[src/rtl/imem_loader.sv]
// Byte-stream instruction memory loader: length-prefixed, XOR-checksummed image,
// little-endian 32-bit words written at byte addresses; core held in reset until a clean load.
module imem_loader #(
  parameter int unsigned MAX_WORDS = 32,
  parameter int unsigned ADDR_W    = 32
) (
  input  logic              clk,
  input  logic              rst_n,
  input  logic              start,
  input  logic              byte_valid,
  input  logic [7:0]        byte_data,
  output logic              byte_ready,
  output logic              mem_we,
  output logic [ADDR_W-1:0] mem_addr,
  output logic [31:0]       mem_wdata,
  output logic              busy,
  output logic              done,
  output logic              error,
  output logic              cpu_rst_n
);

  localparam int unsigned IW = $clog2(MAX_WORDS) + 1;

  typedef enum logic [2:0] {IDLE, LEN0, LEN1, DATA, CSUM, DONE, ERROR} state_t;

  state_t            state_q, state_d;
  logic [15:0]       len_q, len_d;
  logic [1:0]        cnt_q, cnt_d;
  logic [IW-1:0]     widx_q, widx_d;
  logic [7:0]        csum_q, csum_d;
  logic [23:0]       asm_q, asm_d;
  logic              we_q, we_d;
  logic [ADDR_W-1:0] addr_q, addr_d;
  logic [31:0]       wdata_q, wdata_d;

  logic        accept;
  logic [15:0] len_full;
  logic        last_word;

  assign byte_ready = (state_q == LEN0) || (state_q == LEN1) ||
                      (state_q == DATA) || (state_q == CSUM);
  assign busy       = byte_ready;
  assign done       = (state_q == DONE);
  assign error      = (state_q == ERROR);
  assign cpu_rst_n  = (state_q == DONE);
  assign mem_we     = we_q;
  assign mem_addr   = addr_q;
  assign mem_wdata  = wdata_q;

  assign accept    = byte_valid && byte_ready;
  assign len_full  = {byte_data, len_q[7:0]};
  assign last_word = ((16'(widx_q) + 16'd1) == len_q);

  always_comb begin
    state_d = state_q;
    len_d   = len_q;
    cnt_d   = cnt_q;
    widx_d  = widx_q;
    csum_d  = csum_q;
    asm_d   = asm_q;
    we_d    = 1'b0;
    addr_d  = addr_q;
    wdata_d = wdata_q;
    unique case (state_q)
      IDLE, DONE, ERROR: begin
        if (start) begin
          state_d = LEN0;
          len_d   = '0;
          cnt_d   = '0;
          widx_d  = '0;
          csum_d  = '0;
        end
      end
      LEN0: begin
        if (accept) begin
          len_d[7:0] = byte_data;
          state_d    = LEN1;
        end
      end
      LEN1: begin
        if (accept) begin
          len_d[15:8] = byte_data;
          if ((len_full == '0) || (32'(len_full) > MAX_WORDS)) state_d = ERROR;
          else                                                 state_d = DATA;
        end
      end
      DATA: begin
        if (accept) begin
          csum_d = csum_q ^ byte_data;
          cnt_d  = cnt_q + 2'd1;
          unique case (cnt_q)
            2'd0: asm_d[7:0]   = byte_data;
            2'd1: asm_d[15:8]  = byte_data;
            2'd2: asm_d[23:16] = byte_data;
            default: begin
              // Strobe is registered, so the write lands one clock after lane 3.
              we_d    = 1'b1;
              addr_d  = ADDR_W'(widx_q) << 2;
              wdata_d = {byte_data, asm_q};
              widx_d  = widx_q + IW'(1);
              if (last_word) state_d = CSUM;
            end
          endcase
        end
      end
      CSUM: begin
        if (accept) state_d = (byte_data == csum_q) ? DONE : ERROR;
      end
      default: state_d = IDLE;
    endcase
  end

  always_ff @(posedge clk or negedge rst_n) begin
    if (!rst_n) begin
      state_q <= IDLE;
      len_q   <= '0;
      cnt_q   <= '0;
      widx_q  <= '0;
      csum_q  <= '0;
      asm_q   <= '0;
      we_q    <= 1'b0;
      addr_q  <= '0;
      wdata_q <= '0;
    end else begin
      state_q <= state_d;
      len_q   <= len_d;
      cnt_q   <= cnt_d;
      widx_q  <= widx_d;
      csum_q  <= csum_d;
      asm_q   <= asm_d;
      we_q    <= we_d;
      addr_q  <= addr_d;
      wdata_q <= wdata_d;
    end
  end

endmodule

[config.mk]
export PLATFORM = ihp-sg13g2
export DESIGN_NAME = imem_loader
export DESIGN_NICKNAME = d
export VERILOG_FILES = /design/src/rtl/imem_loader.sv
export SDC_FILE = /design/constraint.sdc
export NUM_CORES = 1
export LEC_CHECK = 0
export BUFFER_PORTS_ARGS = -buffer_cell sg13g2_buf_2
export CORE_ASPECT_RATIO = 1.25
export CORE_MARGIN = 20
export CORE_UTILIZATION = 35
export DETAILED_ROUTE_END_ITERATION = 7
export HOLD_SLACK_MARGIN = 0.1
export PLACE_DENSITY = 0.59
export SLEW_MARGIN = 10
export SYNTH_ARGS = -nofsm -noshare
export SYNTH_HDL_FRONTEND = slang
export SYNTH_SLANG_ARGS = --single-unit
export TNS_END_PERCENT = 1
[constraint.sdc]
create_clock -name clk -period 1.1 [get_ports clk]
set_input_delay 0.055 -clock clk [delete_from_list [all_inputs] [get_ports clk]]
set_output_delay 0.055 -clock clk [all_outputs]
set_load 0.01 [all_outputs]
### Yosys cells after proc, flatten, opt, wreduce, memory -nomap -nowiden

Cells that the tools add are included.

* muxes and demuxes: 27
* order comparisons: 1
* reduce and logical (&&, ||, !) cells: 22
* bitwise gates (word level): 2
* add/subtract/negate cells: 3
* equal/unequal tests: 17

Operators by type and width (number)
* $pmux W8 S2: 3
* $mux W3: 8
* $mux W8: 3
* $reduce_and A3 Y1: 7
* $mux W6: 3
* $eq A7 B16 Y1: 1
* $gt A16 B6 Y1 const B: 1
* $logic_not A16 Y1: 1
* $mux W16: 1
* $pmux W3 S5: 1
* $ne A2 B2 Y1 const B: 7
* $pmux W6 S2: 1
* $eq A3 B3 Y1 const B: 3
* $eq A8 B8 Y1: 1
* $xor A8 B8 Y8: 1
* $add A6 B1 Y7 const B: 1
* $reduce_and A7 Y1: 1
* $add A6 B1 Y6 const B: 1
* $eq A3 B2 Y1 const B: 2
* $mux W2: 3
* $reduce_bool A2 Y1: 3
* $reduce_or A3 Y1: 2
* $logic_or A1 B1 Y1: 4
* $pmux W2 S2: 1
* 10 further kinds: 12

* logic and storage cells: 84
* input port bits: 12
* register bits after elaboration: 98
* output and inout port bits: 70

### Logic depth before layout (Yosys ltp)

Gate-level depths: netlist of run 1.

* word-level depth: 7
* gate-level depth with buffers: 11
* gate-level depth less buffers: 7

### Worst setup path before layout of run 1

Ideal clock, no wire load.

* path type: register to register
* from: reg state_q[2]
* to: reg wdata_q[30], in the netlist mem_wdata[30]
* data arrival time: 1.074 ns
* stages on the path, launching flop included: 11
* clock period less this slack: 1.196 ns
* path buffers: 5
* path slack: -0.096 ns
* library setup time: 0.122 ns
* data required time: 0.978 ns
* cells stage by stage: dfrbpq_1 buf_2 nand2b_2 or2_1 buf_4 or2_1 buf_4 inv_8 buf_16 buf_16 mux2_1

* word-level cells in the longest chain between the ends: 6
* elaborated cells between the ends (all ways): 9
* those cells by class: eq/ne (4); reduce/logical (5)

RTL lines
* start, declared: RTL line 26 `state_t state_q, state_d;`
* start signal, assigned: RTL line 125 `state_q <= state_d;`
* $eq A3 B1 Y1 / $eq A3 B2 Y1 (equally long branches): RTL line 40 `assign byte_ready = (state_q == LEN0) || (state_q == LEN1) ||`
* $logic_or A1 B1 Y1 (2 in series): RTL line 40
* $logic_or A1 B1 Y1: RTL line 41 `(state_q == DATA) || (state_q == CSUM);`
* $logic_and A1 B1 Y1: RTL line 50 `assign accept = byte_valid && byte_ready;`
* $reduce_and A3 Y1 (no source line) *
* end signal, assigned: RTL line 133 `wdata_q <= wdata_d;`
* end, declared: RTL line 34 `logic [31:0] wdata_q, wdata_d;`

Mark *: on every way between the ends. The rest lies on a longest branch, timed or not.
A chain may end at the register's enable or synchronous reset.

### Worst setup path in the final report of run 1

* from: reg widx_q[1]
* to: reg state_q[2]

* word-level cells in the longest chain between the ends: 4

RTL lines
* start, declared: RTL line 29 `logic [IW-1:0] widx_q, widx_d;`
* start signal, assigned: RTL line 128 `widx_q <= widx_d;`
* $add A6 B1 Y7: RTL line 52 `assign last_word = ((16'(widx_q) + 16'd1) == len_q);`
* $eq A7 B16 Y1: RTL line 52
* $ne A2 B2 Y1 (no source line)
* $reduce_and A7 Y1 (no source line)

No other way between the ends.

==> results.py, run 1 <==
metrics = {
    "final_layout": {
        "drive_gt1_share_pct": 23.7,
        "area_growth_pct": 26.7,
        "post-route-util_pct": 45.5,
        "n_antenna_cell": 0,
        "n_fill_cell": 1449,
        "multi_input_area_sq_mm": 0.00336,
        "nNetsFinal": 638,
        "seq_area_sq_mm": 0.00481,
    },
    "detailed_routing": {
        "wl_metal2_um": 9730,
        "drtPass1Iterations": 5,
        "drt_first_iter_violations": 170,
        "wl_per_cell_um": 27.9,
        "vias": 3745,
        "drcViolationCount": 0,
        "avgViaCountPerCell": 5.87,
        "metal4WireLength_um": 405,
        "wl_metal3_um": 7670,
        "wirelength_um": 17800,
        "drtAntennaViolNets": 0,
    },
    "worst_setup_path": {
        "max_stage_delay_ps": 230,
        "cp-end-kind": "register",
        "crit_slowest_cell": "and4_2",
        "required_ps": 1290,
        "cpMostUsedCell": "nor4_2",
        "crit_type": "reg -> reg",
        "cp_cell_sequence": "and4_2 > buf_8 > a21oi_2 > nor4_2 > buf_1 > nor4_2 > or2_1",
        "crit_fanout": 4,
        "critPathArrivalTime_ps": 1350,
        "critPathLaunchType": "register",
    },
    "die": {
        "ios": 82,
        "rows": 46,
        "n_tap_cell": 0,
        "die_w_um": 182,
        "core_area_sq_mm": 0.0246,
        "die_area_sq_mm": 0.0397,
        "die_h_um": 218,
        "initial_core_util_pct": 35.9,
    },
    "power": {
        "max-vdd-ir-drop_v": 0.0172,
        "p_leak_nw": 917,
        "power.density_mw_per_mm2": 1150,
    },
    "global_route": {
        "grt_use_metal2_pct": 16.0,
        "grt_pass1_vias": 3881,
        "grt_usage_pct": 6.17,
        "metal3_usage_pct": 9.36,
        "antenna_found_initial": 0,
        "grt.busiest_layer": "Metal2",
        "grt_pass1_wl_um": 27500,
        "grt_util_metal4_pct": 0.124,
        "grt_max_degree": 17,
        "grt_overflow": 0,
    },
    "worst_hold_path": {
        "hp-class": "in -> reg",
    },
    "timing": {
        "fmax_mhz": 861,
        "fin_crit_sh_pct": 106,
        "setup_viol": 5,
        "worst_slew_pin_slew_ps": 245,
        "post-route-min-period_ps": 1160,
        "hold_viol": 0,
        "rsz0062_at_grt": "true",
        "worst_slack_ps": -62.0,
        "drv_slew": 0,
        "skew_ps": 11.1,
        "relSlewSlack_pct": 90.2,
        "tns_ps": -189,
        "drv_fanout": 1,
    },
    "yosys": {
        "yosys.area.top_type": "dfrbpq_1",
        "synthCells": 460,
        "ys.flop_type": "dfrbpq_1",
        "syn_area_per_cell_sq_um": 19.2,
        "synth-seq-area-share_pct": 54.3,
        "synth.area.top_cells": "dfrbpq_1, mux2_1, o21ai_1, nand2_1, buf_1",
        "synth_common_cells": "dfrbpq_1, mux2_1, nand2_1",
        "ys_types": 38,
        "synth_top_area_share_pct": 54.3,
        "ys_warn_count": 1,
        "synth_seq_cells": 98,
        "syn_area_sq_mm": 0.00884,
        "yosysMostFrequentCell": "dfrbpq_1",
    },
    "outcome": {
        "violations": "fanout limit, setup timing",
        "status": "finished with violations",
    },
    "clock_tree": {
        "clk_pin_slew_ps": 30,
        "cts_max_path_buffers": 2,
        "insertion_delay_ps": 300,
        "htree_levels": 4,
        "numCtsBuffers": 17,
        "cts_root_buffer": "buf_8",
        "cts.sinks": 98,
        "cts_tree": "built",
    },
    "run": {
        "maxCapViolCount": 0,
    },
    "placement": {
        "port_buffers": 55,
        "gp_congestion": 0.531,
        "hpwl_um": 13600,
    },
}
-- per-layer routing --
layer,share of wire (%),vias up
Metal5,0,-
Metal2,55,1718
Metal3,43,80
Metal4,2.3,2
Metal1,-,1945
-- worst max-delay path, delay by kind of cell, from the launching register on --
| kind | cells | cell delay (ps) |
|---|---|---|
| flops | 1 | 200 |
| simple gates | 4 | 580 |
| buf+inv | 2 | 220 |
| compound gates | 1 | 50 |
-- final cells by class --
class / instances / share of cell area, %
Tie cell: 26 / 1.68
Timing Repair Buffer: 190 / 17.5
Clock inverter: 14 / 0.680
Inverter: 8 / 0.502
Sequential cell: 98 / 43.0
Clock buffer: 17 / 6.69
Multi-Input combinational cell: 285 / 30.0
-- cells in the final DEF (no fill, tap or decap), drive strengths merged, types with 3 or more instances in the layout --
master       count
nor2b            8
o21ai           45
a21oi            9
nand4            5
a22oi            4
nand3b           6
buf            194
or3              3
nand2           47
nand2b          11
xor2             7
nor3             5
dfrbpq          98
inv             22
xnor2            7
mux2            61
tielo           26
nand3            6
nor4            13
dlygate4sd3     13
a21o             6
and2            10
or2              6
nor2            18
-- power by group --
group	total [W]	switching, W	internal, W
Clock	0.00330	0.00109	0.00221
Sequential	0.00651	0.000391	0.00612
Combinational	0.00305	0.00146	0.00159
Total	0.0129	0.00293	0.00993
-- sequential cells by signal, summed over array words and instances (netlist names) --
register   count
cnt_q          2
asm_q         24
widx_q         6
len_q         16
csum_q         8
mem_we         1
mem_wdata     32
state_q        3
mem_addr       6
-- logic make-up (layout without fill, tap and decap cells) --
kind of cell	count (synthesis)	in the layout	share of synthesized area (%)
AO/OA/AOI/OAI	66	66	7.28
XOR/XNOR	14	14	2.30
buffers and inverters	76	229	8.60
flip-flops	98	98	54.3
multiplexers	61	61	12.5
other	1	26	0.0821
AND/OR/NAND/NOR	144	144	14.9
-- timing repair --
action,in CTS,in global routing
pin swaps,11,20
hold endpoints to repair,16,1
endpoints found under the setup margin,65,99
setup buffers,7,2
resized for setup,24,30
hold buffers,12,1
-- worst paths after layout --
kind | startpoint | to | slack [ps] | depth (start not counted)
setup / recovery | widx_q[1] | state_q[2] | -60 | 7
hold / removal | byte_data[7] | asm_q[23] | 120 | 3
setup reg to reg | widx_q[1] | state_q[2] | -60 | 7
hold reg to reg | mem_addr[6] | mem_addr[6] | 280 | 2
max in group asynchronous | rst_n | mem_wdata[16] | 330 | 4
min in group asynchronous | rst_n | cnt_q[0] | 390 | 2
-- per-stage QoR --
step                cells  hold slack [ps]  power [W]  cell area (sq um)  setup slack (ps)
global placement      585              276    0.00916               9830             -49.8
floorplan             485              152    0.00821               9030             -88.3
detailed placement    585              277    0.00923               9830             -71.0
finish                638              118     0.0129              11200             -62.0
CTS                   635              100     0.0128              11100             -48.6
global route          638              112     0.0134              11200              -138
(Power assumes the default switching activity.)
==> inputs of run 2 (changes only) <==
- SKIP_LAST_GASP: unset -> 1
==> run 2 against run 1 <==
The flow still finishes with violations (fanout limit, setup timing); hold slack got worse by 9.2 ps; sequential power barely moved; utilization shrank 0.47 points; die area did not move; global-route usage barely moved; clock skew down 1.3 ps; non-clock buffer count did not move; total power decreased by 1.1%.
==> results.py, run 2 (synthesis gave the netlist of run 1 again) <==
metrics = {
    "detailed_routing": {
        "avgViaCountPerCell": 5.82,
        "drcViolationCount": 0,
        "drtAntennaViolNets": 0,
        "drtPass1Iterations": 4,
        "drt_first_iter_violations": 152,
        "wl_per_cell_um": 27.8,
        "vias": 3715,
        "wirelength_um": 17700,
    },
    "worst_hold_path": {
        "hold_depth": 4,
        "hold_end": "len_q[15]",
        "min-delay-start": "byte_data[7]",
        "hp-class": "in -> reg",
    },
    "global_route": {
        "grt.busiest_layer": "Metal2",
        "grt_overflow": 0,
        "metal3_usage_pct": 9.36,
        "grt_max_degree": 17,
        "grt_usage_pct": 6.16,
        "grt_pass1_vias": 3875,
        "grt_pass1_wl_um": 27400,
        "grt_use_metal2_pct": 15.9,
        "antenna_found_initial": 0,
        "grt_util_metal4_pct": 0.124,
    },
    "clock_tree": {
        "cts_tree": "built",
        "cts_max_path_buffers": 2,
        "numCtsBuffers": 17,
        "clk_pin_slew_ps": 30,
        "htree_levels": 4,
        "cts_root_buffer": "buf_8",
        "cts.sinks": 98,
        "insertion_delay_ps": 300,
    },
    "worst_setup_path": {
        "rr_startpoint": "widx_q[1]",
        "crit_slowest_cell": "and4_2",
        "max_stage_delay_ps": 230,
        "crit_type": "reg -> reg",
        "cp-end-kind": "register",
        "reg2reg_slack_ps": -60,
        "rr_worst_depth": 7,
        "crit_fanout": 4,
        "critPathArrivalTime_ps": 1350,
        "critPathLaunchType": "register",
        "cp_cell_sequence": "and4_2 > buf_8 > a21oi_2 > nor4_2 > buf_1 > nor4_2 > or2_1",
        "required_ps": 1290,
        "cpMostUsedCell": "nor4_2",
        "r2r-end": "state_q[2]",
    },
    "power": {
        "clkPwrFrac_pct": 26.0,
        "p_int_w": 0.00983,
        "combPwrFrac_pct": 22.9,
        "switching_share_pct": 22.7,
        "p_sw_w": 0.00289,
        "p_leak_nw": 920,
        "max-vdd-ir-drop_v": 0.0172,
        "power.density_mw_per_mm2": 1150,
        "sequentialPowerShare_pct": 51.1,
    },
    "timing": {
        "drv_slew": 0,
        "relSlewSlack_pct": 90.0,
        "worst_slew_pin_slew_ps": 250,
        "drv_fanout": 1,
        "hold_viol": 0,
        "fmax_mhz": 860,
        "rsz0062_at_grt": "true",
        "post-route-min-period_ps": 1160,
        "setup_viol": 40,
        "worst_slack_ps": -63.1,
        "tns_ps": -537,
        "skew_ps": 9.75,
        "fin_crit_sh_pct": 106,
    },
    "placement": {
        "port_buffers": 55,
        "gp_congestion": 0.531,
        "hpwl_um": 13600,
        "dp_slack_ps": -71.0,
    },
    "die": {
        "initial_core_util_pct": 35.9,
        "die_w_um": 182,
        "core_area_sq_mm": 0.0246,
        "n_tap_cell": 0,
        "die_h_um": 218,
        "rows": 46,
        "die_area_sq_mm": 0.0397,
        "ios": 82,
    },
    "final_layout": {
        "final_cell_mix": "dfrbpq_1, buf_1, buf_2",
        "area_growth_pct": 25.4,
        "drive_gt1_share_pct": 21.0,
        "n_antenna_cell": 0,
        "largest_reg_flops": 32,
        "nNetsFinal": 638,
        "final_common_cell": "dfrbpq_1",
    },
    "run": {
        "maxCapViolCount": 0,
    },
    "outcome": {
        "status": "finished with violations",
        "violations": "fanout limit, setup timing",
    },
}
-- run 2: cell types whose count changed in the layout (fill, tap and decap cells not counted), moves of 3 or more --
cell / previous run / this run
buf_2: 81 / 76
buf_1: 75 / 84
buf_8: 19 / 13
nand2_1: 42 / 45
nand2_2: 5 / 2
-- run 2: worst max-delay path: cells and delay by family, from the launching register on --
family,cells,cell delay (ps)
compound gates,1,50
buf+inv,2,220
flops,1,200
simple gates,4,580
-- run 2: how the worst max path moves through the flow --
| stage | startpoint | endpoint | slack [ps] | cells after the start |
|---|---|---|---|---|
| 6_report | widx_q[1] | state_q[2] | -60 | 7 |
| 5_1_grt | widx_q[2] | state_q[2] | -140 | 7 |
| 4_1_cts | len_q[8] | state_q[0] | -50 | 6 |
| 3_5_place_dp | widx_q[0] | state_q[0] | -70 | 6 |
| 3_3_place_gp | widx_q[0] | state_q[0] | -50 | 6 |
| 2_1_floorplan | state_q[2] | mem_wdata[30] | -90 | 10 |
-- run 2: layer usage --
layer | routed length (um) | up-vias
Metal2 | 9550 | 1699
Metal5 | 0 | -
Metal4 | 507 | 0
Metal3 | 7650 | 75
Metal1 | - | 1941
-- run 2: cell type report --
class | count | area (sq um)
fillers | 1458 | 13500
multi-input cells | 285 | 3330
clock inverters | 14 | 76.2
tie cells | 26 | 189
repair buffers | 190 | 1870
clock buffers | 17 | 749
inverters | 8 | 56.2
flip-flops and latches | 98 | 4810
-- run 2: per-stage QoR --
step | hold WS, ps | instances | power, W | cell area (sq um) | utilization (%)
2_1_floorplan | 152 | 485 | 0.00821 | 9030 | -
3_3_place_gp | 276 | 585 | 0.00916 | 9830 | 39.9
3_5_place_dp | 277 | 585 | 0.00923 | 9830 | 39.9
4_1_cts | 100 | 635 | 0.0127 | 11000 | 44.7
5_1_grt | 112 | 638 | 0.0133 | 11100 | 45.0
6_report | 108 | 638 | 0.0127 | 11100 | 45.0
-- run 2: what timing repair did --
| item | 4_1_cts | 5_1_grt |
|---|---|---|
| gates resized for setup | 17 | 12 |
| endpoints found under the setup margin | 65 | 100 |
| hold endpoints to repair | 16 | 1 |
| hold buffers | 12 | 1 |
| pin swaps | 10 | 10 |
| setup buffers | 7 | 2 |
-- run 2: power by group through the flow --
stage	logic, W	clock network, W	registers [W]
final	0.00292	0.00330	0.00650
after global routing	0.00320	0.00349	0.00659
after CTS	0.00289	0.00335	0.00651
after detailed placement	0.00271	0	0.00652
after global placement	0.00266	0	0.00650
after floorplan	0.00183	0	0.00639
